==> src/rtl/mips_exec_decode_core_pkg.sv <==
// Shared MIPS decode constants: opcodes, funct codes, ALU class codes and
// the 4-bit ALU operation encodings used by the decoder and the ALU core.
package mips_pkg;

  localparam logic [5:0] OP_RTYPE = 6'b000000;
  localparam logic [5:0] OP_LW    = 6'b100011;
  localparam logic [5:0] OP_SW    = 6'b101011;
  localparam logic [5:0] OP_BEQ   = 6'b000100;
  localparam logic [5:0] OP_ADDI  = 6'b001000;

  localparam logic [5:0] FN_ADD = 6'b100000;
  localparam logic [5:0] FN_SUB = 6'b100010;
  localparam logic [5:0] FN_AND = 6'b100100;
  localparam logic [5:0] FN_OR  = 6'b100101;
  localparam logic [5:0] FN_NOR = 6'b100111;
  localparam logic [5:0] FN_SLT = 6'b101010;
  localparam logic [5:0] FN_SLL = 6'b000000;
  localparam logic [5:0] FN_SRL = 6'b000010;

  localparam logic [1:0] ALUOP_ADD   = 2'b00;
  localparam logic [1:0] ALUOP_SUB   = 2'b01;
  localparam logic [1:0] ALUOP_FUNCT = 2'b10;

  localparam logic [3:0] ALU_AND     = 4'b0000;
  localparam logic [3:0] ALU_OR      = 4'b0001;
  localparam logic [3:0] ALU_ADD     = 4'b0010;
  localparam logic [3:0] ALU_SLL     = 4'b0011;
  localparam logic [3:0] ALU_SRL     = 4'b0100;
  localparam logic [3:0] ALU_SUB     = 4'b0110;
  localparam logic [3:0] ALU_SLT     = 4'b0111;
  localparam logic [3:0] ALU_NOR     = 4'b1100;
  localparam logic [3:0] ALU_INVALID = 4'b1111;

  typedef struct packed {
    logic       reg_dst;
    logic       branch;
    logic       mem_read;
    logic       mem_to_reg;
    logic [1:0] alu_op;
    logic       mem_write;
    logic       alu_src;
    logic       reg_write;
  } ctrl_t;

  localparam ctrl_t CTRL_NOP = '0;

endpackage

==> src/rtl/mips_exec_decode_core_alu.sv <==
// Combinational 32-bit MIPS ALU with an operation-independent equality flag.
module mips_alu_core
  import mips_pkg::*;
#(
  parameter int WIDTH   = 32,
  parameter int SHAMT_W = 5
) (
  input  logic [3:0]         alu_ctrl,
  input  logic [SHAMT_W-1:0] shamt,
  input  logic [WIDTH-1:0]   operand_a,
  input  logic [WIDTH-1:0]   operand_b,
  output logic [WIDTH-1:0]   alu_result,
  output logic               equal_flag
);

  logic signed [WIDTH-1:0] a_s;
  logic signed [WIDTH-1:0] b_s;
  logic                    less_s;

  assign a_s        = operand_a;
  assign b_s        = operand_b;
  assign less_s     = (a_s < b_s);
  assign equal_flag = (operand_a == operand_b);

  // Shifts operate on operand_b, matching the MIPS rt-is-shifted convention.
  always_comb begin
    alu_result = '0;
    case (alu_ctrl)
      ALU_ADD: alu_result = operand_a + operand_b;
      ALU_SUB: alu_result = operand_a - operand_b;
      ALU_AND: alu_result = operand_a & operand_b;
      ALU_OR:  alu_result = operand_a | operand_b;
      ALU_NOR: alu_result = ~(operand_a | operand_b);
      ALU_SLT: alu_result = {{(WIDTH-1){1'b0}}, less_s};
      ALU_SLL: alu_result = operand_b << shamt;
      ALU_SRL: alu_result = operand_b >> shamt;
      default: alu_result = '0;
    endcase
  end

endmodule

==> src/rtl/mips_exec_decode_core.sv <==
// MIPS main control decode (ID), ALU-control decode and ALU (EX), with the
// ALU result and equal flag registered at the EX/MEM boundary.
module mips_exec_decode_core
  import mips_pkg::*;
#(
  parameter int WIDTH   = 32,
  parameter int SHAMT_W = 5
) (
  input  logic               clk,
  input  logic               rst_n,
  input  logic [5:0]         opcode,
  output logic               reg_dst,
  output logic               branch,
  output logic               mem_read,
  output logic               mem_to_reg,
  output logic [1:0]         alu_op,
  output logic               mem_write,
  output logic               alu_src,
  output logic               reg_write,
  input  logic [1:0]         ex_alu_op,
  input  logic [5:0]         funct,
  input  logic [SHAMT_W-1:0] shamt,
  input  logic [WIDTH-1:0]   operand_a,
  input  logic [WIDTH-1:0]   operand_b,
  output logic [3:0]         alu_ctrl,
  output logic [WIDTH-1:0]   alu_result,
  output logic               equal_flag,
  output logic [WIDTH-1:0]   result_q,
  output logic               equal_q
);

  ctrl_t ctrl;

  // Unknown opcodes decode to all-zero so they behave as a pipeline bubble.
  always_comb begin
    ctrl = CTRL_NOP;
    case (opcode)
      OP_RTYPE: ctrl = '{reg_dst: 1'b1, alu_op: ALUOP_FUNCT, reg_write: 1'b1, default: '0};
      OP_LW:    ctrl = '{mem_read: 1'b1, mem_to_reg: 1'b1, alu_op: ALUOP_ADD,
                         alu_src: 1'b1, reg_write: 1'b1, default: '0};
      OP_SW:    ctrl = '{mem_write: 1'b1, alu_src: 1'b1, alu_op: ALUOP_ADD, default: '0};
      OP_BEQ:   ctrl = '{branch: 1'b1, alu_op: ALUOP_SUB, default: '0};
      OP_ADDI:  ctrl = '{alu_src: 1'b1, reg_write: 1'b1, alu_op: ALUOP_ADD, default: '0};
      default:  ctrl = CTRL_NOP;
    endcase
  end

  assign reg_dst    = ctrl.reg_dst;
  assign branch     = ctrl.branch;
  assign mem_read   = ctrl.mem_read;
  assign mem_to_reg = ctrl.mem_to_reg;
  assign alu_op     = ctrl.alu_op;
  assign mem_write  = ctrl.mem_write;
  assign alu_src    = ctrl.alu_src;
  assign reg_write  = ctrl.reg_write;

  always_comb begin
    alu_ctrl = ALU_ADD;
    case (ex_alu_op)
      ALUOP_ADD: alu_ctrl = ALU_ADD;
      ALUOP_SUB: alu_ctrl = ALU_SUB;
      ALUOP_FUNCT: begin
        case (funct)
          FN_ADD:  alu_ctrl = ALU_ADD;
          FN_SUB:  alu_ctrl = ALU_SUB;
          FN_AND:  alu_ctrl = ALU_AND;
          FN_OR:   alu_ctrl = ALU_OR;
          FN_NOR:  alu_ctrl = ALU_NOR;
          FN_SLT:  alu_ctrl = ALU_SLT;
          FN_SLL:  alu_ctrl = ALU_SLL;
          FN_SRL:  alu_ctrl = ALU_SRL;
          default: alu_ctrl = ALU_INVALID;
        endcase
      end
      default: alu_ctrl = ALU_ADD;
    endcase
  end

  mips_alu_core #(
    .WIDTH   (WIDTH),
    .SHAMT_W (SHAMT_W)
  ) u_alu (
    .alu_ctrl   (alu_ctrl),
    .shamt      (shamt),
    .operand_a  (operand_a),
    .operand_b  (operand_b),
    .alu_result (alu_result),
    .equal_flag (equal_flag)
  );

  // EX/MEM boundary
  always_ff @(posedge clk or negedge rst_n) begin
    if (!rst_n) begin
      result_q <= '0;
      equal_q  <= 1'b0;
    end else begin
      result_q <= alu_result;
      equal_q  <= equal_flag;
    end
  end

endmodule

==> config.mk <==
export PLATFORM = ihp-sg13g2
export DESIGN_NAME = mips_exec_decode_core
export DESIGN_NICKNAME = d
export VERILOG_FILES = /design/src/rtl/mips_exec_decode_core_pkg.sv /design/src/rtl/mips_exec_decode_core_alu.sv /design/src/rtl/mips_exec_decode_core.sv
export SDC_FILE = /design/constraint.sdc
export NUM_CORES = 1
export LEC_CHECK = 0
export BUFFER_PORTS_ARGS = -buffer_cell sg13g2_buf_2
export CAP_MARGIN = 5
export CORE_MARGIN = 20
export CORE_UTILIZATION = 40
export DETAILED_ROUTE_END_ITERATION = 7
export PLACE_DENSITY_LB_ADDON = 0.1
export SLEW_MARGIN = 20
export SYNTH_ARGS = -nofsm -noshare
export SYNTH_HDL_FRONTEND = slang
export SYNTH_HIERARCHICAL = 1
export SYNTH_SLANG_ARGS = --single-unit
==> constraint.sdc <==
create_clock -name clk -period 2.24 [get_ports clk]
set_input_delay 0.112 -clock clk [delete_from_list [all_inputs] [get_ports clk]]
set_output_delay 0.112 -clock clk [all_outputs]
set_load 0.05 [all_outputs]
### Word-level counts from Yosys, hierarchy flattened

Index checks and enable logic that the tools add are counted.

* bits in registers: 33
* input port bits: 85
* output and inout port bits: 79
* logic and storage cells: 38

* $add $sub $neg: 2
* order comparisons: 1
* eq/ne operators: 21
* shift operators: 2
* multiplexer cells: 4
* bitwise gates (word level): 3
* reduce and logical (&&, ||, !) cells: 3

Operators by type and width (count)
* 32-bit one-hot mux with 8 select lines: 1
* 6-bit equality test, second input constant: 8
* 9-bit one-hot mux with 5 select lines: 1
* 32-bit adder: 1
* 32-bit AND: 1
* 32-bit equality test: 1
* 32-bit < comparator: 1
* 32-bit NOT: 1
* 32-bit OR: 1
* 4-bit one-hot mux with 8 select lines: 1
* 32-bit by 5-bit left shift with 32-bit output: 1
* 32-bit by 5-bit right shift with 32-bit output: 1
* 32-bit subtractor: 1
* 4-bit by 3-bit equality test with 1-bit output, second input constant: 3
* 6-bit zero test: 2
* 4-bit by 2-bit equality test with 1-bit output, second input constant: 2
* 4-bit one-hot mux with 2 select lines: 1
* 6-bit by 2-bit equality test with 1-bit output, second input constant: 1
* 6-bit by 3-bit equality test with 1-bit output, second input constant: 1
* 6-bit by 4-bit equality test with 1-bit output, second input constant: 1
* 4-bit by 1-bit equality test with 1-bit output, second input constant: 1
* 4-bit equality test, second input constant: 1
* 4-bit zero test: 1
* 2-bit by 1-bit equality test with 1-bit output, second input constant: 1
* 2-bit equality test, second input constant: 1

### Depth between registers and ports, before layout

Gate-level depths: netlist of the first run.

* depth after elaboration: 5
* gate-level depth with buffers: 17
* mapped depth without buffers: 14

### Modules after synthesis

Netlist of the first run, hierarchy kept.

By module, submodules not included
* mips_alu_core: instances 1, cells each 1373, area an instance 14876.2 µm², seq. area each 0.0 µm²
* mips_exec_decode_core: instances 1, cells each 74, area an instance 1983.1 µm², seq. area each 1616.6 µm²

### Worst setup path after synthesis of the first run

No wires, ideal clock.

* kind: in2reg
* from: in ex_alu_op[0]
* to: reg result_q[28]
* library setup time: 0.308 ns
* arrival time: 2.454 ns
* required time: 1.932 ns
* path slack: -0.522 ns
* stages: 14
* path buffers: 3
* path through: nand2b_1 > nor3_1 > buf_1 > or2_1 > buf_1 > nor3_1 > nand2_1 > buf_1 > inv_2 > a22oi_1 > nand4_1 > nor3_1 > or3_1 > nand4_1

* longest elaborated chain between the ends: 4
* elaborated cells between the ends (all ways): 12
* classes of those cells: eq/ne (9); mux (2); reduce/logical (1)

RTL lines
* from (decl): line mips_exec_decode_core.sv:20 `input logic [1:0] ex_alu_op,`
* 2-bit equality test / 2-bit by 1-bit equality test with 1-bit output (equally long branches): line mips_exec_decode_core.sv:59 `case (ex_alu_op)`
* 4-bit one-hot mux with 2 select lines *: line mips_exec_decode_core.sv:59
* net alu_ctrl[3]: line mips_exec_decode_core.sv:25 `output logic [3:0] alu_ctrl,`
* 4-bit by 3-bit equality test with 1-bit output, or another cell as far along: line mips_exec_decode_core_alu.sv:28 `case (alu_ctrl)`
* 32-bit one-hot mux with 8 select lines *: line mips_exec_decode_core_alu.sv:28
* net alu_result[28]: line mips_exec_decode_core.sv:26 `output logic [WIDTH-1:0] alu_result,`
* to (signal assigned): line mips_exec_decode_core.sv:97 `result_q <= alu_result;`
* to (decl): line mips_exec_decode_core.sv:28 `output logic [WIDTH-1:0] result_q,`

Mark *: on every way through the listed nets, which the timed path passes. The rest lies on a longest branch.

### Worst setup path after layout of the first run

* from: in ex_alu_op[0]
* to: out alu_result[31]

* longest elaborated chain between the ends: 4
* elaborated cells between the ends (all ways): 12
* classes of those cells: eq/ne (9); mux (2); reduce/logical (1)

RTL lines (line)
* 2-bit equality test / 2-bit by 1-bit equality test with 1-bit output (equally long branches): mips_exec_decode_core.sv:59
* 4-bit one-hot mux with 2 select lines *: mips_exec_decode_core.sv:59
* 4-bit by 3-bit equality test with 1-bit output, or another cell as far along: mips_exec_decode_core_alu.sv:28
* 32-bit one-hot mux with 8 select lines *: mips_exec_decode_core_alu.sv:28
* to (decl): mips_exec_decode_core.sv:26

Mark *: on every way between the ends. The rest lies on a longest branch, timed or not.

==> results.yml, run 1 <==
cells_and_area:
  fillers: 2712
  final_nets: 1814
  area_delta_synth_final_pct: 15.1
  final_layout_size_suffix_gt1_share_pct: 16.0
  insertedDiodeCount: 0
  final_area_um2: 19400
  stdcell_count: 1734
grt:
  grt_pass1_vias: 11468
  antenna_found_initial: 0
  grt_pass1_wl_um: 84500
  overflow: 0
  track_usage_pct: 12.3
  grt_max_degree: 9
run_status:
  status: "finished clean"
timing:
  relSlewSlack_pct: 80.4
  drv_fanout: 0
  max_freq_mhz: 461
  setup_violations: 0
  finalCriticalPeriod_ns: 2.17
  worst_pin_slew_ns: 0.493
  rsz0062_at_grt: "true"
  post-route-period-util_pct: 96.9
  hold_viol_final: 0
  slew_violations: 0
cts:
  cts_tree: "done"
  postCtsHoldBufs: 0
  numCtsBuffers: 9
  cts_sinks: 33
  clk_pin_slew_worst_paths_ns: 0.03
  cts.htree.levels: 3
  root_buffer: "buf_8"
  cts.path.max_buffers: 2
route:
  vias: 11739
  top_layer_used: "Metal5"
  wl_metal2_um: 26500
  ant_nets: 0
  routed_wirelength_um: 57800
  dr_wl_metal3_um: 28100
  firstDrtPassIters: 5
  metal4_length_um: 3160
  drcViolationCount: 0
  avgRoutedWirePerCell_um: 33.3
  drt_iter0_markers: 802
  vias_per_cell: 6.77
setup_path:
  crit_required_ns: 2.13
  criticalPathCategory: "input pin to output port"
  endpoint_kind: "output port"
  worstPathArrival_ns: 2.06
  worst_setup_path_start_kind: "input pin"
  cp_max_fo: 7
floorplan:
  start_util_pct: 41.1
  core-area_um2: 41100
  die-width_um: 245
  dieArea_um2: 60200
  dieHeight_um: 245
  num_rows: 53
  taps: 0
  num_io_pins: 164
synthesis:
  yosys.area.top_type: "mux2_1"
  synthDistinctLibCells: 39
  synth.top_cell.area_share_pct: 9.90
  syn_inst: 1447
  synth_ff_type: "dfrbpq_1"
  syn_nets: 1532
  synth_seq_cells: 33
  syn-mean-instance-area_um2: 11.7
  netlist_area_um2: 16900
  synthTopCellsByArea: "mux2_1 9.9%, dfrbpq_1 9.6%, o21ai_1 9.1%, a21oi_1 7.4%, mux4_1 7.2%"
  synth_warnings: 4
  seq_area_frac_synth_pct: 9.59
pwr:
  ir_worst_vdd_mv: 5.73
  total_power_mw: 3.62
  power_density_nw_per_um2: 187
  leakagePower_nw: 1430
flow_run:
  drv_cap: 0
worst_hold_path:
  hp-class: "input pin to asynchronous set/reset pin"
placement:
  port_buffers: 163
  dpl_cell_area_um2: 18600
  placed_cells: 1685
  gp_congestion: 0.591
  dp_hpwl_um: 48700
==> stage by stage <==
step	setup TNS (ns)	util [%]	worst slack, ns	hold slack, ns
4_1_cts	0	46.1	0.00708	0.210
5_1_grt	-0.398	47.3	-0.0659	0.212
3_5_place_dp	-2.14	45.3	-0.223	0.394
2_1_floorplan	-0.836	-	-0.240	0.209
6_report	0	47.3	0.0686	0.206
3_3_place_gp	-1.55	45.3	-0.214	0.393
==> what timing repair did <==
action / in CTS / in global routing
setup buffers: 5 / 28
pin swaps: 4 / 44
gates resized for setup: 1 / 45
setup endpoints to repair: 14 / 32
==> placed cells by master, fill, tap and decap left out, types with 2 or more instances in the layout <==
master	netlist	routed
a221oi_1	48	48
xnor2_1	36	36
mux2_1	92	92
buf_1	118	246
or4_1	2	2
nand3b_1	3	3
buf_16	4	2
nor2_2	1	4
o21ai_1	170	170
dfrbpq_1	33	33
nor4_1	20	16
xor2_1	32	32
nand2b_1	45	45
or2_1	17	16
nand2_1	129	127
nor2b_1	42	40
nor3_2	2	10
nand3_1	47	47
a21oi_1	137	136
nor2_1	117	114
nor4_2	4	8
a21o_1	28	27
and4_1	2	2
mux4_1	32	32
a22oi_1	51	51
buf_4	23	24
nand4_1	14	14
nand2_2	3	5
nor3_1	33	25
a21oi_2	6	7
buf_8	10	19
inv_2	2	2
and2_1	26	25
or3_1	8	8
inv_1	54	60
buf_2	45	189
and3_1	9	9
nor2b_2	0	2
==> cells by family after synthesis <==
| logic type | count (synthesis) | synth area share (%) |
|---|---|---|
| AOI/OAI and AO/OA | 440 | 26.6 |
| xor gates and xnor gates | 68 | 5.85 |
| buffers and inverters | 256 | 13.8 |
| DFF | 33 | 9.59 |
| muxes | 124 | 17.1 |
| and+or+nand+nor | 526 | 27.1 |
==> sequential cells by signal (all words and copies together) (netlist names) <==
| name | flops |
|---|---|
| result_q | 32 |
| equal_q | 1 |
==> final timing paths <==
path                       depth (start not counted)                     end          start
max in group asynchronous                          3   result_q[0]$_DFF_PN0_          rst_n
min                                                1  result_q[11]$_DFF_PN0_          rst_n
min in group clk                                   5  result_q[29]$_DFF_PN0_  operand_a[29]
max                                               17          alu_result[31]   ex_alu_op[0]
==> critical path: stages <==
cell and delay (ns):
buf_2 0.06, nand2b_1 0.09, buf_1 0.11, nor3_1 0.11, o21ai_1 0.14, buf_1 0.12, inv_2 0.07, nor2_1 0.07
nand2_1 0.11, buf_2 0.21, buf_1 0.17, o21ai_1 0.10, nor4_1 0.14, nand2_1 0.09, a221oi_1 0.12, o21ai_1 0.10
buf_4 0.12
==> per-layer routing <==
metal	GRT usage (%)	vias up
Metal5	0	-
Metal4	0.685	4
Metal3	21.5	419
Metal2	27.6	5606
Metal1	-	5710
==> area by class of cell <==
type | count | area (um^2) | share of cell area, %
inverters | 56 | 314 | 1.62
clock buffers | 9 | 212 | 1.09
repair buffers | 471 | 4170 | 21.5
multi-input cells | 1158 | 13100 | 67.3
clock inverters | 7 | 38.1 | 0.196
flip-flops and latches | 33 | 1620 | 8.33
==> report_power, final <==
part           internal (mW)  switching (mW)
clock network          0.305           0.243
registers              0.936          0.0141
logic                  0.782            1.34
==> synthesized netlist by cell type (all sizes together), types with 32 or more instances <==
master and count:
a221oi 48, nor2b 42, nand2 132, o21ai 170, mux4 32, dfrbpq 33, nor2 118, nand3 47
mux2 92, xnor2 36, inv 56, a22oi 51, nand2b 46, a21oi 143, nor3 35, xor2 32
buf 200
No activity file was read; power rests on OpenSTA's default activity.
==> run 2, diff against run 1 <==
==> constraint.sdc (replaced) <==
create_clock -name clk -period 2.24 [get_ports clk]
set_input_delay 0.112 -clock clk [delete_from_list [all_inputs] [get_ports clk]]
set_output_delay 0.112 -clock clk [all_outputs]
set_load 0.005 [all_outputs]
==> results.yml, run 2 (synthesized netlist as in run 1, its figures left out) <==
run_status:
  status: "finished clean"
setup_path:
  crit_top_cell: "buf_2"
  path_delay_family: "compound AO/OA/AOI/OAI gates"
  cp_max_fo: 8
  criticalPathCategory: "input pin to output port"
  crit_buf_inv: 6
  critPathSlowestCell: "o21ai_1"
  endpoint_kind: "output port"
  worst_setup_path_start_kind: "input pin"
  worstPathArrival_ns: 2.04
  crit_required_ns: 2.13
  path_cells: "buf_2, xor2_1, buf_4, nor4_2, nand3_1, buf_2, nor3_2, a221oi_1, buf_2, o21ai_1, a221oi_1, buf_1, and2_1, a221oi_1, o21ai_1, buf_2"
  critPathMaxStageDelay_ns: 0.22
cts:
  cts.path.max_buffers: 2
  numCtsBuffers: 9
  clk_pin_slew_worst_paths_ns: 0.03
  cts.htree.levels: 3
  root_buffer: "buf_8"
  cts_tree: "done"
  cts_sinks: 33
floorplan:
  num_io_pins: 164
  dieArea_um2: 60200
  core-area_um2: 41100
  num_rows: 53
  dieHeight_um: 245
  die-width_um: 245
  start_util_pct: 41.1
  taps: 0
cells_and_area:
  insertedDiodeCount: 0
  multi_input_area_um2: 13000
  largest_reg_flops: 32
  final_common_cell: "buf_1"
  fillers: 2705
  final_layout_size_suffix_gt1_share_pct: 15.2
  final_nets: 1796
  layout.cells.most_common_list: "239 x buf_1, 191 x buf_2, 170 x o21ai_1"
  regArea_um2: 1620
  area_delta_synth_final_pct: 13.4
  fin_util_pct: 46.6
  top_regs: "result_q (32), equal_q (1)"
  stdcell_count: 1716
  top_register: "result_q"
grt:
  grt_max_degree: 9
  grt_pass1_wl_um: 83700
  grt_pass1_vias: 11365
  overflow: 0
  antenna_found_initial: 0
  track_usage_pct: 12.3
placement:
  port_buffers: 163
  gp_congestion: 0.591
  dp_hpwl_um: 49100
  placed_cells: 1669
  pre_cts_slack_ns: -0.191
flow_run:
  drv_cap: 0
route:
  avgRoutedWirePerCell_um: 33.7
  metal4_length_um: 3110
  routed_wirelength_um: 57800
  drt_iter0_markers: 788
  vias_per_cell: 6.82
  top_layer_used: "Metal5"
  drcViolationCount: 0
  wl_metal2_um: 25500
  dr_wl_metal3_um: 28700
  ant_nets: 0
  firstDrtPassIters: 4
  vias: 11698
timing:
  hold_viol_final: 0
  setup_ws_ns: 0.0834
  max_freq_mhz: 464
  worst_pin_slew_ns: 0.399
  post-route-period-util_pct: 96.3
  setup_violations: 0
  finalCriticalPeriod_ns: 2.16
  finalSetupTns_ns: 0
  relSlewSlack_pct: 84.1
  drv_fanout: 0
  rsz0062_at_grt: "true"
  slew_violations: 0
pwr:
  power_density_nw_per_um2: 168
  ir_worst_vdd_mv: 5.09
  leakagePower_nw: 1440
worst_hold_path:
  hp-class: "input pin to asynchronous set/reset pin"
run 2: changes by cell type in the layout (fill, tap and decap cells not counted), sizes merged:
cell	change
buf	-18
run 2: through the flow:
step / hold WS (ns) / power, mW / area [um^2]
6_report: 0.143 / 3.21 / 19100
5_1_grt: 0.137 / 3.40 / 19100
4_1_cts: 0.136 / 3.16 / 18700
3_5_place_dp: 0.334 / 2.59 / 18400
3_3_place_gp: 0.334 / 2.59 / 18400
2_1_floorplan: 0.209 / 2.03 / 16900
run 2: what timing repair did:
item | CTS | global route
setup endpoints to repair | 8 | 31
hold buffers | 0 | 0
pin swaps | 2 | 35
setup buffers | 2 | 29
gates cloned | 0 | 0
gates resized for setup | 0 | 42
run 2: report_power, final:
part / internal [mW] / switching [mW]
logic: 0.741 / 0.967
registers: 0.935 / 0.0137
clock network: 0.305 / 0.245
run 2: routing by layer:
layer / global-route usage (%) / vias up
Metal1: - / 5683
Metal2: 26.6 / 5532
Metal3: 22.1 / 445
Metal4: 0.606 / 38
Metal5: 0.0854 / -
run 2: how the worst max path moves through the flow:
stage,from,to,cells after the start
CTS,operand_b[2],alu_result[28],16
global route,operand_b[16],alu_result[30],16
finish,operand_a[17],alu_result[31],16
floorplan,operand_b[0],result_q[23]$_DFF_PN0_,15
global placement,operand_a[0],alu_result[31],14
detailed placement,operand_a[0],alu_result[31],14
run 2: final cells by class:
cell class                      instances  share of cell area [%]
Clock inverter                          7                   0.199
Sequential cell                        33                    8.45
Inverter                               56                    1.61
Clock buffer                            9                    1.11
Multi-Input combinational cell       1158                    68.1
Timing Repair Buffer                  453                    20.6
==> run 3, diff against run 2 <==
- SYNTH_HIERARCHICAL: 1 -> unset
==> results.yml, run 3 <==
cells_and_area:
  fillers: 2699
  top_regs: "result_q (32), equal_q (1)"
  final_layout_size_suffix_gt1_share_pct: 15.4
  area_delta_synth_final_pct: 19.0
  final_nets: 1945
  largest_reg_flops: 32
  layout.cells.most_common_list: "274 x buf_1, 194 x nor2_1, 186 x buf_2"
  final_common_cell: "buf_1"
  top_register: "result_q"
  insertedDiodeCount: 0
synthesis:
  syn_inst: 1551
  synth_commonest_cells: "201 x nor2_1, 151 x o21ai_1, 147 x buf_1"
  synth.top_cell.area_share_pct: 11.6
  synthTopCellsByArea: "mux2_1 12%, dfrbpq_1 9.5%, nor2_1 8.6%, o21ai_1 8.1%, a21oi_1 7.3%"
  syn-mean-instance-area_um2: 10.9
  yosys.area.top_type: "mux2_1"
  synth_seq_cells: 33
  synthDistinctLibCells: 37
  netlist_area_um2: 17000
  synth_ff_type: "dfrbpq_1"
  yosysMostFrequentCell: "nor2_1"
  syn_nets: 1636
  seq_area_frac_synth_pct: 9.52
  synth_warnings: 1
setup_path:
  critPathSlowestCell: "nand4_1"
  critPathMaxStageDelay_ns: 0.22
  crit_buf_inv: 4
  crit_required_ns: 2.13
  path_cells: "buf_2, nor2b_1, nand2b_2, nand4_1, nor4_2, buf_2, nand2_2, a221oi_1, buf_2, nand3b_1, nand3_1, o21ai_1, a21oi_1, nor4_2, o21ai_1, buf_2"
  criticalPathCategory: "input pin to output port"
  endpoint_kind: "output port"
  crit_top_cell: "buf_2"
  worst_setup_path_start_kind: "input pin"
  cp_max_fo: 4
  path_delay_family: "simple AND/OR/NAND/NOR gates"
  worstPathArrival_ns: 2.16
grt:
  grt_util_metal3_pct: 22.6
  grtUsagemetal4_pct: 0.825
  grt_pass1_wl_um: 86900
  overflow: 0
  grt_max_degree: 9
  grt.busiest_layer: "Metal2"
  antenna_found_initial: 0
  grt_use_metal2_pct: 27.0
  grt_pass1_vias: 12215
  track_usage_pct: 12.5
floorplan:
  dieArea_um2: 60500
  num_io_pins: 164
  die-width_um: 246
  core-area_um2: 41200
  num_rows: 53
  taps: 0
  dieHeight_um: 246
  start_util_pct: 41.3
route:
  metal4_length_um: 4110
  dr_wl_metal3_um: 29500
  vias_per_cell: 6.67
  drcViolationCount: 0
  avgRoutedWirePerCell_um: 31.8
  routed_wirelength_um: 59300
  firstDrtPassIters: 5
  wl_metal2_um: 25500
  drt_iter0_markers: 802
  vias: 12448
  ant_nets: 0
cts:
  postCtsHoldBufs: 0
  cts_tree: "done"
  clk_pin_slew_worst_paths_ns: 0.04
  root_buffer: "buf_8"
  cts.path.max_buffers: 2
  numCtsBuffers: 9
  cts_sinks: 33
  cts.htree.levels: 3
worst_hold_path:
  hp-class: "input pin to asynchronous set/reset pin"
timing:
  rsz0062_at_grt: "true"
  drv_fanout: 0
  max_freq_mhz: 440
  relSlewSlack_pct: 86.0
  hold_slack_ns: 0.196
  post-route-period-util_pct: 101
  setup_ws_ns: -0.0304
  hold_viol_final: 0
  setup_violations: 4
  slew_violations: 0
  finalCriticalPeriod_ns: 2.27
  worst_pin_slew_ns: 0.351
placement:
  dp_hpwl_um: 50400
  gp_congestion: 0.591
  port_buffers: 163
pwr:
  leakagePower_nw: 1380
  ir_worst_vdd_mv: 4.71
  power_density_nw_per_um2: 164
  total_power_mw: 3.31
flow_run:
  drv_cap: 0
run_status:
  status: "finished, violations left"
  violations: "setup timing"
run 3: cell count changes in the layout (fill, tap and decap cells not counted), moves of 12 or more:
cell / previous run / this run
nor2_1: 115 / 194
and2_1: 24 / 36
o21ai_1: 170 / 151
nand2b_1: 45 / 31
a21o_1: 28 / 45
mux2_1: 92 / 109
inv_1: 61 / 82
mux4_1: 32 / 11
buf_1: 239 / 274
run 3: cell families (layout without fill, tap and decap cells):
logic type	after synthesis	in the layout	share of synthesized area [%]
simple gates	609	609	30.5
flops	33	33	9.52
xor+xnor	57	57	4.87
mux	120	120	14.1
buf+inv	278	592	13.2
compound gates	454	454	27.8
run 3: final cells by class:
class	count	area, um^2	share of cell area, %
Multi-Input combinational cell	1240	13300	66.0
Clock inverter	7	38.1	0.189
Clock buffer	9	212	1.05
Timing Repair Buffer	499	4580	22.7
Sequential cell	33	1620	8.00
Inverter	77	426	2.11
run 3: per-stage QoR:
step	utilization [%]	std cells	TNS, ns	worst slack, ns	cell area (um^2)
after floorplan	-	1551	0	0.108	17000
after global placement	46.3	1816	-0.321	-0.0955	19000
after detailed placement	46.3	1816	-0.450	-0.0757	19000
after CTS	47.3	1843	0	0.00204	19500
after global routing	49.1	1865	-1.41	-0.157	20200
final	49.1	1865	-0.0734	-0.0304	20200
run 3: final timing paths:
kind	startpoint	end	slack (ns)	depth (start not counted)
worst max-delay path	operand_b[22]	alu_result[31]	-0.03	16
min in group clk	operand_a[25]	result_q[26]$_DFF_PN0_	0.31	4
max in group asynchronous	rst_n	result_q[15]$_DFF_PN0_	1.56	3
worst min-delay path	rst_n	result_q[17]$_DFF_PN0_	0.20	1
run 3: per-layer routing:
metal,up-vias,share of wire (%)
Metal3,541,50
Metal2,5852,43
Metal5,-,0.28
Metal4,21,6.9
Metal1,6034,-
run 3: timing repair:
item,in CTS,in global routing
resized for setup,10,78
pin swaps,14,80
setup buffers,11,26
cloned,0,0
endpoints found under the setup margin,9,26
run 3: report_power, final:
part / switching [mW] / internal, mW
clock network: 0.246 / 0.305
registers: 0.0139 / 0.928
logic: 1.02 / 0.792
total: 1.28 / 2.03
